==> config.mk <==
export PLATFORM = ihp-sg13g2
export DESIGN_NAME = hilo_div_ctrl
export DESIGN_NICKNAME = d
export VERILOG_FILES = /design/src/rtl/hilo_div_ctrl.sv
export SDC_FILE = /design/constraint.sdc
export NUM_CORES = 1
export LEC_CHECK = 0
export BUFFER_PORTS_ARGS = -buffer_cell sg13g2_buf_1
export CAP_MARGIN = 20
export CORE_ASPECT_RATIO = 1.25
export CORE_MARGIN = 18
export CORE_UTILIZATION = 58
export DETAILED_ROUTE_END_ITERATION = 8
export GPL_ROUTABILITY_DRIVEN = 1
export PLACE_DENSITY = 0.82
export REMOVE_ABC_BUFFERS = 1
export SETUP_SLACK_MARGIN = 0.1
export SYNTH_ARGS = -nofsm -noshare
export SYNTH_HDL_FRONTEND = slang
export SYNTH_SLANG_ARGS = --single-unit
==> constraint.sdc <==
create_clock -name clk -period 3.8 [get_ports clk]
set_clock_uncertainty 0.1 [all_clocks]
set_input_delay 0 -clock clk [delete_from_list [all_inputs] [get_ports clk]]
set_output_delay 0 -clock clk [all_outputs]
set_load 0.01 [all_outputs]
==> src/rtl/hilo_div_ctrl.sv <==
// Multi-cycle restoring unsigned divider that owns the HI/LO registers and drives pipeline stalls.
// Optional macro HILO_DIV_ZERO_FAST_EN: a zero divisor completes one edge after capture.
module hilo_div_ctrl #(
  parameter int WIDTH = 32,
  parameter int CNT_W = 6
) (
  input  logic             clk,
  input  logic             rst,
  input  logic             start,
  input  logic [WIDTH-1:0] dividend,
  input  logic [WIDTH-1:0] divisor,
  input  logic             mf_req,
  input  logic             mf_sel,
  output logic [WIDTH-1:0] mf_data,
  output logic [WIDTH-1:0] hi,
  output logic [WIDTH-1:0] lo,
  output logic             busy,
  output logic             done,
  output logic             stall,
  output logic             dz
);
  typedef enum logic {IDLE, BUSY} state_t;

  state_t           state, state_nxt;
  logic [CNT_W-1:0] cnt;
  logic [WIDTH-1:0] q, r, d;
  logic [WIDTH:0]   r_sh;
  logic [WIDTH-1:0] r_next, q_next;
  logic             take, fast_zero, last;

  // One restoring step; the shifted remainder carries an extra bit so the compare cannot overflow.
  always_comb begin
    r_sh   = {r, q[WIDTH-1]};
    take   = r_sh >= {1'b0, d};
    r_next = take ? (r_sh[WIDTH-1:0] - d) : r_sh[WIDTH-1:0];
    q_next = {q[WIDTH-2:0], take};
  end

`ifdef HILO_DIV_ZERO_FAST_EN
  assign fast_zero = (d == '0);
`else
  assign fast_zero = 1'b0;
`endif

  assign last    = (cnt == CNT_W'(1));
  assign busy    = (state == BUSY);
  assign mf_data = mf_sel ? hi : lo;
  // Second term: DIVU in EX and MFHI/MFLO in ID arriving together while idle.
  assign stall   = (busy & (mf_req | start)) | (start & ~busy & mf_req);

  always_comb begin
    state_nxt = state;
    case (state)
      IDLE: if (start) state_nxt = BUSY;
      BUSY: if (last || fast_zero) state_nxt = IDLE;
      default: state_nxt = IDLE;
    endcase
  end

  always_ff @(posedge clk or posedge rst) begin
    if (rst) state <= IDLE;
    else     state <= state_nxt;
  end

  always_ff @(posedge clk or posedge rst) begin
    if (rst) begin
      cnt  <= '0;
      q    <= '0;
      r    <= '0;
      d    <= '0;
      hi   <= '0;
      lo   <= '0;
      done <= 1'b0;
      dz   <= 1'b0;
    end else begin
      done <= 1'b0;
      if (state == IDLE) begin
        if (start) begin
          q   <= dividend;
          d   <= divisor;
          r   <= '0;
          cnt <= CNT_W'(WIDTH);
        end
      end else if (fast_zero) begin
        // q still holds the untouched dividend here
        hi   <= q;
        lo   <= '1;
        dz   <= 1'b1;
        done <= 1'b1;
        cnt  <= '0;
      end else begin
        r   <= r_next;
        q   <= q_next;
        cnt <= cnt - CNT_W'(1);
        if (last) begin
          hi   <= r_next;
          lo   <= q_next;
          dz   <= (d == '0);
          done <= 1'b1;
        end
      end
    end
  end
endmodule

; ---- Word level (Yosys, flattened, before mapping)
; Cells that the tools add are included.
[totals]
in_bits = 69
elab_cells = 36
reg_bits = 169
out_inout_bits = 100
[op_classes]
n_eq_ne = 1
bitwise_logic = 6
addsub = 2
n_reduce_logical = 4
mux = 13
n_lt_le_gt_ge = 1
[op_table]
columns = op, n
row1 = two-way mux 32 bit, 6
row2 = greater-or-equal comparator 33 x 32 -> 1 bit, 1
row3 = logical NOT 32 bit, 1
row4 = subtractor 32 bit, 1
row5 = two-way mux 6 bit, 2
row6 = "equality test 6 x 1 -> 1 bit, second input constant", 1
row7 = "subtractor 6 x 1 -> 6 bit, second input constant", 1
row8 = two-way mux 1 bit, 4
row9 = AND reduction 2 bit, 2
row10 = AND 1 bit, 3
row11 = OR 1 bit, 2
row12 = one-hot mux 1 bit (2 select lines), 1
row13 = nonzero test 2 bit, 1
row14 = inverter 1 bit, 1

; ---- Longest topological paths before layout
; Gate-level depths: netlist of the first run.
[logic_depth]
ltp_word = 4
mapped_depth = 16
ltp_nobuf = 11

; ---- Least setup slack after synthesis of the first run
; No wires, ideal clock.
[synth_timing]
kind = reg2reg
start = register d[1]
end = register r[15]
arrival_ns = 1.884
path_buffers = 5
period_less_slack_ns = 2.101
path_stages_with_launch = 17
slack_ns = 1.699
setup_ns = 0.117
path_cell_list = dfrbpq_1 -> nand2b_2 -> a221oi_1 -> buf_2 -> o21ai_1 -> a21o_1 -> buf_4 -> and3_1 -> buf_4 -> o21ai_1 -> or2_1 -> buf_8 -> a21oi_2 -> buf_8 -> a221oi_1 -> xnor2_1 -> a21o_1
[synth_via]
elab_chain_len = 3
elab_cells_between_ends = 4
[synth_rtl]
columns = item, line_no
row1 = from (decl), 26  ; logic [WIDTH-1:0] q, r, d;
row2 = from (signal assigned), 80  ; d <= divisor;
row3 = subtractor 32 bit / greater-or-equal comparator 33 x 32 -> 1 bit (equally long branches), "35, 34"
row4 = two-way mux 32 bit *, 35  ; r_next = take ? (r_sh[WIDTH-1:0] - d) : r_sh[WIDTH-1:0];
row5 = two-way mux 32 bit *, 77  ; if (state == IDLE) begin
row6 = to (signal assigned), 92  ; r <= r_next;
row7 = to (decl), 26
; Every way passes the cells marked *; elsewhere a longest branch is shown, timed or not.
; A chain may end at the register's enable or synchronous reset.

; ---- Worst setup path after layout of the first run
[layout_timing]
start = register r[3]
end = register hi[28]
[layout_via]
elab_chain_len = 2
elab_cells_between_ends = 3
[layout_rtl]
columns = item, line_no
row1 = subtractor 32 bit / greater-or-equal comparator 33 x 32 -> 1 bit (equally long branches), "35, 34"
row2 = two-way mux 32 bit *, 35
row3 = to (signal assigned), 86  ; hi <= q;
row4 = to (signal assigned), 96  ; hi <= r_next;
row5 = to (decl), 15  ; output logic [WIDTH-1:0] hi,
; Marks and branches as above.

==> results of run 1 <==
==> area by class of cell <==
type / instances / area [um2]
Fill cell: 1418 / 9210
Multi-Input combinational cell: 824 / 9010
Sequential cell: 169 / 8280
Timing Repair Buffer: 341 / 3110
Clock buffer: 49 / 1500
Inverter: 30 / 163
Clock inverter: 9 / 49.0
==> state kept, by name (all words and copies together) (netlist names) <==
register and cells:
done 1, dz 1, lo 32, q 32, hi 32, cnt 6
busy 1, r 32, d 32
==> how the worst max path moves through the flow <==
stage	cells after the start	endpoint	slack [ns]	start
floorplan	8	hi[19]$_DFFE_PP0P_	-0.28	busy$_DFF_PP0_
global placement	13	r[19]$_DFFE_PP0P_	1.21	d[11]$_DFFE_PP0P_
detailed placement	13	hi[28]$_DFFE_PP0P_	1.0	d[7]$_DFFE_PP0P_
CTS	13	hi[28]$_DFFE_PP0P_	0.99	r[3]$_DFFE_PP0P_
global route	13	hi[28]$_DFFE_PP0P_	0.69	r[3]$_DFFE_PP0P_
finish	13	hi[28]$_DFFE_PP0P_	0.92	r[3]$_DFFE_PP0P_
==> metrics by stage <==
stage	power, mW	utilization (%)	TNS [ns]	area (um2)
finish	10.3	70.6	0	22100
global placement	8.19	62.0	0	19400
floorplan	7.05	-	-5.18	17500
CTS	10.3	70.6	0	22100
global route	10.9	70.6	0	22100
detailed placement	8.30	62.0	0	19400
==> worst max-delay path, delay by kind of cell, from the launching register on <==
kind	cells	cell delay [ns]
buffers and inverters	2	0.41
AND/OR/NAND/NOR	6	1.04
AO/OA/AOI/OAI	5	0.95
flip-flops	1	0.24
==> cells in the mapped netlist (3+ instances only) <==
| cell type | count |
|---|---|
| dfrbpq_1 | 169 |
| mux2_1 | 119 |
| o21ai_1 | 100 |
| nand2_1 | 92 |
| a21oi_1 | 75 |
| buf_1 | 66 |
| nor2_1 | 54 |
| nand3_1 | 47 |
| and2_1 | 45 |
| nor2b_1 | 43 |
| xnor2_1 | 36 |
| nor3_1 | 34 |
| nand2b_1 | 31 |
| inv_1 | 30 |
| nand4_1 | 24 |
| a21o_1 | 23 |
| buf_4 | 19 |
| a221oi_1 | 15 |
| nor4_1 | 15 |
| xor2_1 | 15 |
| buf_2 | 11 |
| or2_1 | 11 |
| or4_1 | 10 |
| buf_8 | 9 |
| a22oi_1 | 7 |
| and3_1 | 7 |
| or3_1 | 6 |
| nor2b_2 | 4 |
| nor3_2 | 3 |
| nor4_2 | 3 |
==> metal layers <==
| metal | wire (um) | global-route usage (%) | part of all wire (%) |
|---|---|---|---|
| Metal5 | 0 | 0 | 0 |
| Metal4 | 3140 | 1.06 | 7.3 |
| Metal3 | 16500 | 16.2 | 39 |
| Metal2 | 23100 | 34.3 | 54 |
==> kinds of logic (layout without fill, tap and decap cells) <==
logic type | count (synthesis) | after routing | share of synthesized area [%]
and+or+nand+nor | 433 | 433 | 21.2
AOI/OAI and AO/OA | 221 | 221 | 11.8
DFF | 169 | 169 | 44.7
buffers and inverters | 135 | 429 | 6.64
muxes | 119 | 119 | 11.7
xor gates and xnor gates | 51 | 51 | 4.00
==> power by group through the flow <==
stage / sequential, mW / clock, mW / combinational, mW
2_1_floorplan: 4.21 / 0 / 2.84
3_3_place_gp: 4.28 / 0 / 3.91
3_5_place_dp: 4.31 / 0 / 3.99
4_1_cts: 4.30 / 1.86 / 4.11
5_1_grt: 4.39 / 1.94 / 4.58
6_report: 4.30 / 1.86 / 4.18
==> results by group, run 1 <==
Outcome
  – Outcome: finished with violations
  – Violated checks: fanout limit

Setup path
  – Kind of critical path: register to register
  – Worst Path Arrival: 3.01 ns
  – CP startpoint kind: register
  – Critical Path, Cell by Cell: nor2b_1 -> o21ai_1 -> a21oi_1 -> a221oi_1 -> and3_1 -> o21ai_1 -> o21ai_1 -> and3_1 -> buf_1 -> nor2_1 -> buf_1 -> nand4_1 -> nand4_1
  – Worst EP required: 3.94 ns
  – R2R setup slack: 0.92 ns
  – CP max stage cell: a221oi_1
  – CP max FO: 8
  – Worst path max stage delay: 0.32 ns
  – Most frequent cell on the critical path: o21ai_1
  – Critical R2R Launch: r[3]$_DFFE_PP0P_
  – Reg2reg path depth: 13
  – R2R Path End: hi[28]$_DFFE_PP0P_
  – Crit. End Element: register

Run
  – Max-cap violations: 0

Pwr
  – P_leak: 740 nW
  – Seq pwr share: 41.6%
  – P_sw: 3.53 mW
  – Clock power share: 18.0%
  – Int Pwr: 6.80 mW
  – Worst ir drop on vdd: 10.9 mV
  – P per Cell Area: 467 nW/um2
  – Combinational power share: 40.4%
  – Sw Ratio: 34.2%

Timing
  – Max Clk Rate: 347 MHz
  – Setup ws final: 0.921 ns
  – Hold Fails Final Rpt: 0
  – Count of final setup violators: 0
  – Min Hold Slack: 0.0113 ns
  – Tmin final: 2.88 ns
  – RSZ-0062 raised after global routing: no
  – Tcrit/Tclk final: 75.8%
  – Max-fanout violation count: 1
  – Worst slew pin tran: 0.522 ns
  – Max Slew Vio Count: 0
  – Rel. slew slack: 79.2%

CTS
  – CTS tree: built
  – Cts bufs inserted: 49
  – Post-CTS Resized: 0
  – Clock Tree Root: buf_8
  – Sink Count: 169
  – # Post-CTS Setup Buffers: 0
  – Max clock buf depth: 3
  – Clock latency on the worst-skew pair: 0.37 ns
  – H-Tree Depth: 5
  – Hold buffers post-CTS: 70
  – Clock transition at path regs: 0.03 ns

Min path
  – Hold Path Cell Cnt: 5
  – Hold_sp: start
  – HP Class: input pin to register
  – Sink of the worst hold path: q[31]$_DFFE_PP0P_

GRT
  – Grt total ovfl: 0
  – Largest net degree at the start of global routing: 17
  – All-Layer GR Usage: 12.3%
  – Vias in the first global route: 9259
  – Initial antenna violation count: 0
  – Global-route wire length before repair: 66100 um

Route
  – Total number of vias: 9545
  – Drt first pass iters: 5
  – Post-route DRC: 0
  – Wirelength per Cell: 30.1 um
  – Vias per cell: 6.71
  – Final ANT Viol Nets: 0
  – Final WL: 42700 um
  – Detailed Route Iter0 Violations: 675

Placement
  – RD Place Congestion: 0.576
  – Pre-CTS WS: 0.999 ns
  – DP HPWL: 31500 um
  – DP Cell Count: 1294
  – PortBufs: 168

Layout
  – Area grow syn2layout: 19.4%
  – Most common cell after layout, fill and taps aside: buf_1
  – Commonest non-fill, non-tap cells in the layout: buf_1 (271), dfrbpq_1 (169), mux2_1 (119)
  – Post-layout nets: 1484
  – Fraction of layout cells with a size suffix above 1: 4.43%
  – Diode count: 0
  – Post-Layout Cell Count: 1422

Synthesis
  – Main synth FF type: dfrbpq_1
  – Area share of the largest cell type after synthesis: 44.7%
  – Avg Cell Area, Syn: 16.4 um2
  – Post-synthesis sequential area ratio: 44.7%
  – Synth cell types: 35
  – Dominant cell type by area after synthesis: dfrbpq_1
  – Mapped cell area: 18500 um2
  – Synth top area cells: dfrbpq_1 (45%), mux2_1 (12%), o21ai_1 (4.9%), a21oi_1 (3.7%), nand2_1 (3.6%)
  – YS warnings: 1
  – Synthesized instance count: 1128
  – Synthesized flop and latch total: 169

Floorplan
  – Die ar.: 46200 um2
  – Num rows: 52
  – Die H: 236 um
  – Core Footprint: 31300 um2
  – # Taps: 0
  – Initial Utilization: 59.1%
  – Io pins: 169
  – Die width: 196 um
(Power assumes the default switching activity.)
==> run 2, diff against run 1 <==
==> constraint.sdc (replaced) <==
create_clock -name clk -period 2.8 [get_ports clk]
set_clock_uncertainty 0.1 [all_clocks]
set_input_delay 0 -clock clk [delete_from_list [all_inputs] [get_ports clk]]
set_output_delay 0 -clock clk [all_outputs]
set_load 0.01 [all_outputs]
==> results by group, run 2 (synthesis results as in run 1) <==
Outcome
  – Outcome: finished with violations
  – Violated checks: fanout limit

Floorplan
  – Die ar.: 46200 um2
  – Num rows: 52
  – Core Footprint: 31300 um2
  – # Taps: 0
  – Die H: 236 um
  – Io pins: 169
  – Die width: 196 um
  – Initial Utilization: 59.1%

GRT
  – Largest net degree at the start of global routing: 17
  – Global-route wire length before repair: 66100 um
  – Initial antenna violation count: 0
  – Grt total ovfl: 0
  – All-Layer GR Usage: 12.3%
  – Vias in the first global route: 9297

Timing
  – Tcrit/Tclk final: 91.3%
  – Max Clk Rate: 391 MHz
  – Worst slew pin tran: 0.668 ns
  – Setup ws final: 0.245 ns
  – Count of final setup violators: 0
  – RSZ-0062 raised after global routing: no
  – Max-fanout violation count: 1
  – Tmin final: 2.56 ns
  – Hold Fails Final Rpt: 0
  – Max Slew Vio Count: 0
  – Rel. slew slack: 73.4%

Setup path
  – Critical R2R Launch: d[0]$_DFFE_PP0P_
  – Kind of critical path: register to register
  – Most frequent cell on the critical path: o21ai_1
  – Crit. End Element: register
  – Top Family by Delay on Critical Path: simple AND/OR/NAND/NOR gates
  – CP max stage cell: and3_1
  – Worst path max stage delay: 0.27 ns
  – CP bufs+invs: 2
  – Worst EP required: 2.95 ns
  – CP max FO: 8
  – CP startpoint kind: register
  – Worst setup startpoint: d[0]$_DFFE_PP0P_
  – Critical Path, Cell by Cell: nor2b_2 -> a221oi_1 -> buf_2 -> o21ai_1 -> a21o_1 -> and3_2 -> o21ai_1 -> o21ai_1 -> and3_1 -> buf_1 -> nor3_2 -> xnor2_1 -> mux2_1
  – Worst Path Arrival: 2.71 ns

Pwr
  – P_leak: 744 nW
  – P per Cell Area: 632 nW/um2
  – Worst ir drop on vdd: 9.84 mV
  – Final Power: 14.0 mW

CTS
  – Cts bufs inserted: 49
  – Sink Count: 169
  – Clock latency on the worst-skew pair: 0.37 ns
  – Clock Tree Root: buf_8
  – Max clock buf depth: 3
  – H-Tree Depth: 5
  – Clock transition at path regs: 0.03 ns
  – CTS tree: built

Placement
  – PortBufs: 168
  – RD Place Congestion: 0.580
  – DP Cell Count: 1302
  – Pre-CTS WS: 0.186 ns
  – DP HPWL: 32000 um

Layout
  – Commonest non-fill, non-tap cells in the layout: buf_1 (279), dfrbpq_1 (169), mux2_1 (119)
  – Diode count: 0
  – Fraction of layout cells with a size suffix above 1: 4.68%
  – Register area: 8280 um2
  – Area grow syn2layout: 19.9%
  – Post-Layout Cell Count: 1433
  – Most common cell after layout, fill and taps aside: buf_1
  – Multi-input gate area: 9010 um2
  – # fillers: 1374
  – Post-layout nets: 1495

Min path
  – HP Class: input pin to register
  – Hold_sp: start

Route
  – Post-route DRC: 0
  – Drt first pass iters: 5
  – Wirelength per Cell: 29.8 um
  – Total number of vias: 9477
  – Detailed Route Iter0 Violations: 736
  – Vias per cell: 6.61
  – Final ANT Viol Nets: 0
  – Final WL: 42600 um

Run
  – Max-cap violations: 0
-- run 2: changes by cell type in the layout (fill, tap and decap cells not counted) --
| cell | previous run | this run |
|---|---|---|
| buf_1 | 271 | 279 |
| buf_2 | 0 | 3 |
| and3_2 | 0 | 1 |
| and3_1 | 7 | 6 |
-- run 2: area by class of cell --
type,count,area share [%]
Clock buffer,49,6.77
Clock inverter,9,0.221
Inverter,30,0.735
Multi-Input combinational cell,824,40.6
Sequential cell,169,37.3
Timing Repair Buffer,352,14.4
-- run 2: repair_timing --
item / 4_1_cts / 5_1_grt
hold buffers: 70 / 0
endpoints found under the hold margin: 66 / 0
setup buffers: 0 / 3
endpoints found under the setup margin: 0 / 52
gates resized for setup: 0 / 1
-- run 2: final timing paths --
kind,endpoint,slack [ns],depth (start not counted)
worst max-delay path,r[2]$_DFFE_PP0P_,0.24,13
worst min-delay path,q[26]$_DFFE_PP0P_,0.02,5
worst max register to register,r[2]$_DFFE_PP0P_,0.24,13
worst min register to register,q[4]$_DFFE_PP0P_,0.20,2
max in group asynchronous,r[18]$_DFFE_PP0P_,1.51,6
min in group asynchronous,q[30]$_DFFE_PP0P_,0.39,4
-- run 2: through the flow --
step	instance area (um2)	setup TNS, ns	utilization (%)	hold slack, ns
after floorplan	17500	-105.69	-	-0.00443
after global placement	19500	0	62.2	0.0577
after detailed placement	19500	0	62.2	0.0595
after CTS	22200	0	70.8	0.00519
after global routing	22200	0	70.9	0.0403
final	22200	0	70.9	0.0205
-- run 2: tightest hold or removal path, stage by stage --
cell and delay (ns):
buf_1 0.12, buf_1 0.14, and2_1 0.09, a21oi_1 0.04, o21ai_1 0.05
-- run 2: routing by layer --
| layer | vias to the layer above | track usage, % | wire (um) |
|---|---|---|---|
| Metal5 | - | 0 | 66 |
| Metal4 | 8 | 1.11 | 3350 |
| Metal3 | 415 | 16.5 | 16600 |
| Metal2 | 4409 | 33.8 | 22700 |
| Metal1 | 4645 | - | - |
-- run 2: where the power goes --
part | switching [mW] | internal [mW]
sequential | 0.866 | 4.99
clock | 0.805 | 1.70
combinational | 3.10 | 2.56
total | 4.78 | 9.25
==> run 3, diff against run 2 <==
--- a/config.mk
+++ b/config.mk
@@ -12,7 +12,7 @@
 export CORE_UTILIZATION = 58
 export DETAILED_ROUTE_END_ITERATION = 8
 export GPL_ROUTABILITY_DRIVEN = 1
-export PLACE_DENSITY = 0.82
+export PLACE_DENSITY = 0.79
 export REMOVE_ABC_BUFFERS = 1
 export SETUP_SLACK_MARGIN = 0.1
 export SYNTH_ARGS = -nofsm -noshare
==> results by group, run 3 (synthesis results as in run 1) <==
Floorplan
  – Initial Utilization: 59.1%
  – Io pins: 169
  – Die H: 236 um
  – Die width: 196 um
  – Num rows: 52
  – Die ar.: 46200 um2
  – Core Footprint: 31300 um2
  – # Taps: 0

GRT
  – Largest net degree at the start of global routing: 17
  – All-Layer GR Usage: 11.9%
  – Vias in the first global route: 9092
  – Global-route wire length before repair: 64200 um
  – Initial antenna violation count: 0
  – Grt total ovfl: 0

Setup path
  – Crit. End Element: register
  – Critical R2R Launch: d[4]$_DFFE_PP0P_
  – R2R Path End: r[17]$_DFFE_PP0P_
  – Reg2reg path depth: 12
  – Worst EP required: 2.94 ns
  – CP max stage cell: dfrbpq_1
  – CP startpoint kind: register
  – CP max FO: 8
  – R2R setup slack: 0.27 ns
  – Critical Path, Cell by Cell: nor2b_1 -> nor4_1 -> nand3_1 -> a21o_1 -> and3_1 -> o21ai_1 -> or2_1 -> a21o_1 -> buf_1 -> nand3_1 -> xnor2_1 -> mux2_1
  – Top Family by Delay on Critical Path: simple AND/OR/NAND/NOR gates
  – Worst Path Arrival: 2.67 ns
  – CP bufs+invs: 1
  – Worst path max stage delay: 0.24 ns
  – Kind of critical path: register to register

Route
  – Wirelength per Cell: 28.9 um
  – Final ANT Viol Nets: 0
  – Drt first pass iters: 5
  – Final WL: 41600 um
  – Post-route DRC: 0
  – Detailed Route Iter0 Violations: 572
  – Total number of vias: 9487
  – Vias per cell: 6.59

Layout
  – Fraction of layout cells with a size suffix above 1: 4.58%
  – Multi-input gate area: 9010 um2
  – Fin area: 22300 um2
  – Diode count: 0
  – Register area: 8280 um2
  – Post-Layout Cell Count: 1440
  – Most common cell after layout, fill and taps aside: buf_1
  – # fillers: 1356
  – Area grow syn2layout: 20.5%
  – Post-layout nets: 1502
  – Commonest non-fill, non-tap cells in the layout: buf_1 (278), dfrbpq_1 (169), mux2_1 (119)

Min path
  – Hold_sp: start
  – Sink of the worst hold path: q[17]$_DFFE_PP0P_
  – Hold Path Cell Cnt: 5
  – HP Class: input pin to register

CTS
  – Clock transition at path regs: 0.03 ns
  – H-Tree Depth: 5
  – Sink Count: 169
  – Max clock buf depth: 3
  – Clock latency on the worst-skew pair: 0.38 ns
  – Clock Tree Root: buf_8
  – Cts bufs inserted: 49
  – CTS tree: built

Timing
  – Max Slew Vio Count: 0
  – RSZ-0062 raised after global routing: no
  – Max-fanout violation count: 1
  – Worst slew pin tran: 0.479 ns
  – Count of final setup violators: 0
  – Rel. slew slack: 80.9%
  – Tcrit/Tclk final: 90.4%
  – Max Clk Rate: 395 MHz
  – Hold Fails Final Rpt: 0
  – Tmin final: 2.53 ns

Placement
  – DP HPWL: 31200 um
  – RD Place Congestion: 0.568
  – Placed Area: 19500 um2
  – PortBufs: 168
  – DP Cell Count: 1300

Run
  – Max-cap violations: 0

Pwr
  – P per Cell Area: 628 nW/um2
  – P_leak: 742 nW
  – Worst ir drop on vdd: 16.3 mV
  – Final Power: 14.0 mW

Outcome
  – Violated checks: fanout limit
  – Outcome: finished with violations
-- run 3: cell count changes in the layout (fill, tap and decap cells not counted) --
cell	delta
and3_1	+1
buf_1	-1
and3_2	-1
dlygate4sd3_1	+8
-- run 3: cell type report --
| class | instances | area share, % |
|---|---|---|
| multi-input cells | 824 | 40.4 |
| clock buffers | 49 | 6.74 |
| flip-flops and latches | 169 | 37.1 |
| inverters | 30 | 0.731 |
| repair buffers | 359 | 14.9 |
| clock inverters | 9 | 0.219 |
-- run 3: worst reg2reg max path, stage by stage, from the launching register on --
cell      delay, ns
dfrbpq_1       0.24
nor2b_1        0.14
nor4_1         0.22
nand3_1        0.15
a21o_1         0.17
and3_1         0.17
o21ai_1        0.22
or2_1          0.18
a21o_1         0.18
buf_1          0.19
nand3_1        0.12
xnor2_1        0.16
mux2_1         0.15
-- run 3: per-stage QoR --
step                hold WS, ns  worst slack (ns)  TNS [ns]  util, %
finish                   0.0303             0.267         0     71.3
global route             0.0168            0.0915         0     71.3
detailed placement       0.0615             0.187         0     62.1
global placement         0.0573             0.318         0     62.1
CTS                      0.0123             0.173         0     71.2
floorplan              -0.00443             -1.28   -105.69        -
-- run 3: power by group --
part	internal, mW	switching (mW)	total (mW)
sequential	4.99	0.857	5.85
combinational	2.57	3.09	5.66
clock	1.70	0.803	2.51
total	9.27	4.75	14.0
-- run 3: timing repair --
action                                  in CTS  in global routing
setup buffers                                0                  4
endpoints found under the setup margin       0                 58
resized for setup                            0                  1
hold buffers                                78                  0
endpoints found under the hold margin       65                  0
-- run 3: how the worst max path moves through the flow --
stage,startpoint,endpoint,slack (ns),cells after the start
2_1_floorplan,busy$_DFF_PP0_,hi[19]$_DFFE_PP0P_,-1.28,8
3_3_place_gp,d[1]$_DFFE_PP0P_,r[8]$_DFFE_PP0P_,0.32,12
3_5_place_dp,d[1]$_DFFE_PP0P_,r[8]$_DFFE_PP0P_,0.19,12
4_1_cts,d[1]$_DFFE_PP0P_,r[8]$_DFFE_PP0P_,0.17,12
5_1_grt,d[1]$_DFFE_PP0P_,hi[26]$_DFFE_PP0P_,0.09,13
6_report,d[4]$_DFFE_PP0P_,r[17]$_DFFE_PP0P_,0.27,12
-- run 3: metal layers --
metal / vias to the layer above / wire length [um] / track usage [%]
Metal3: 441 / 16200 / 16.1
Metal5: - / 3 / 0
Metal4: 2 / 3080 / 0.643
Metal1: 4662 / - / -
Metal2: 4382 / 22300 / 33.1
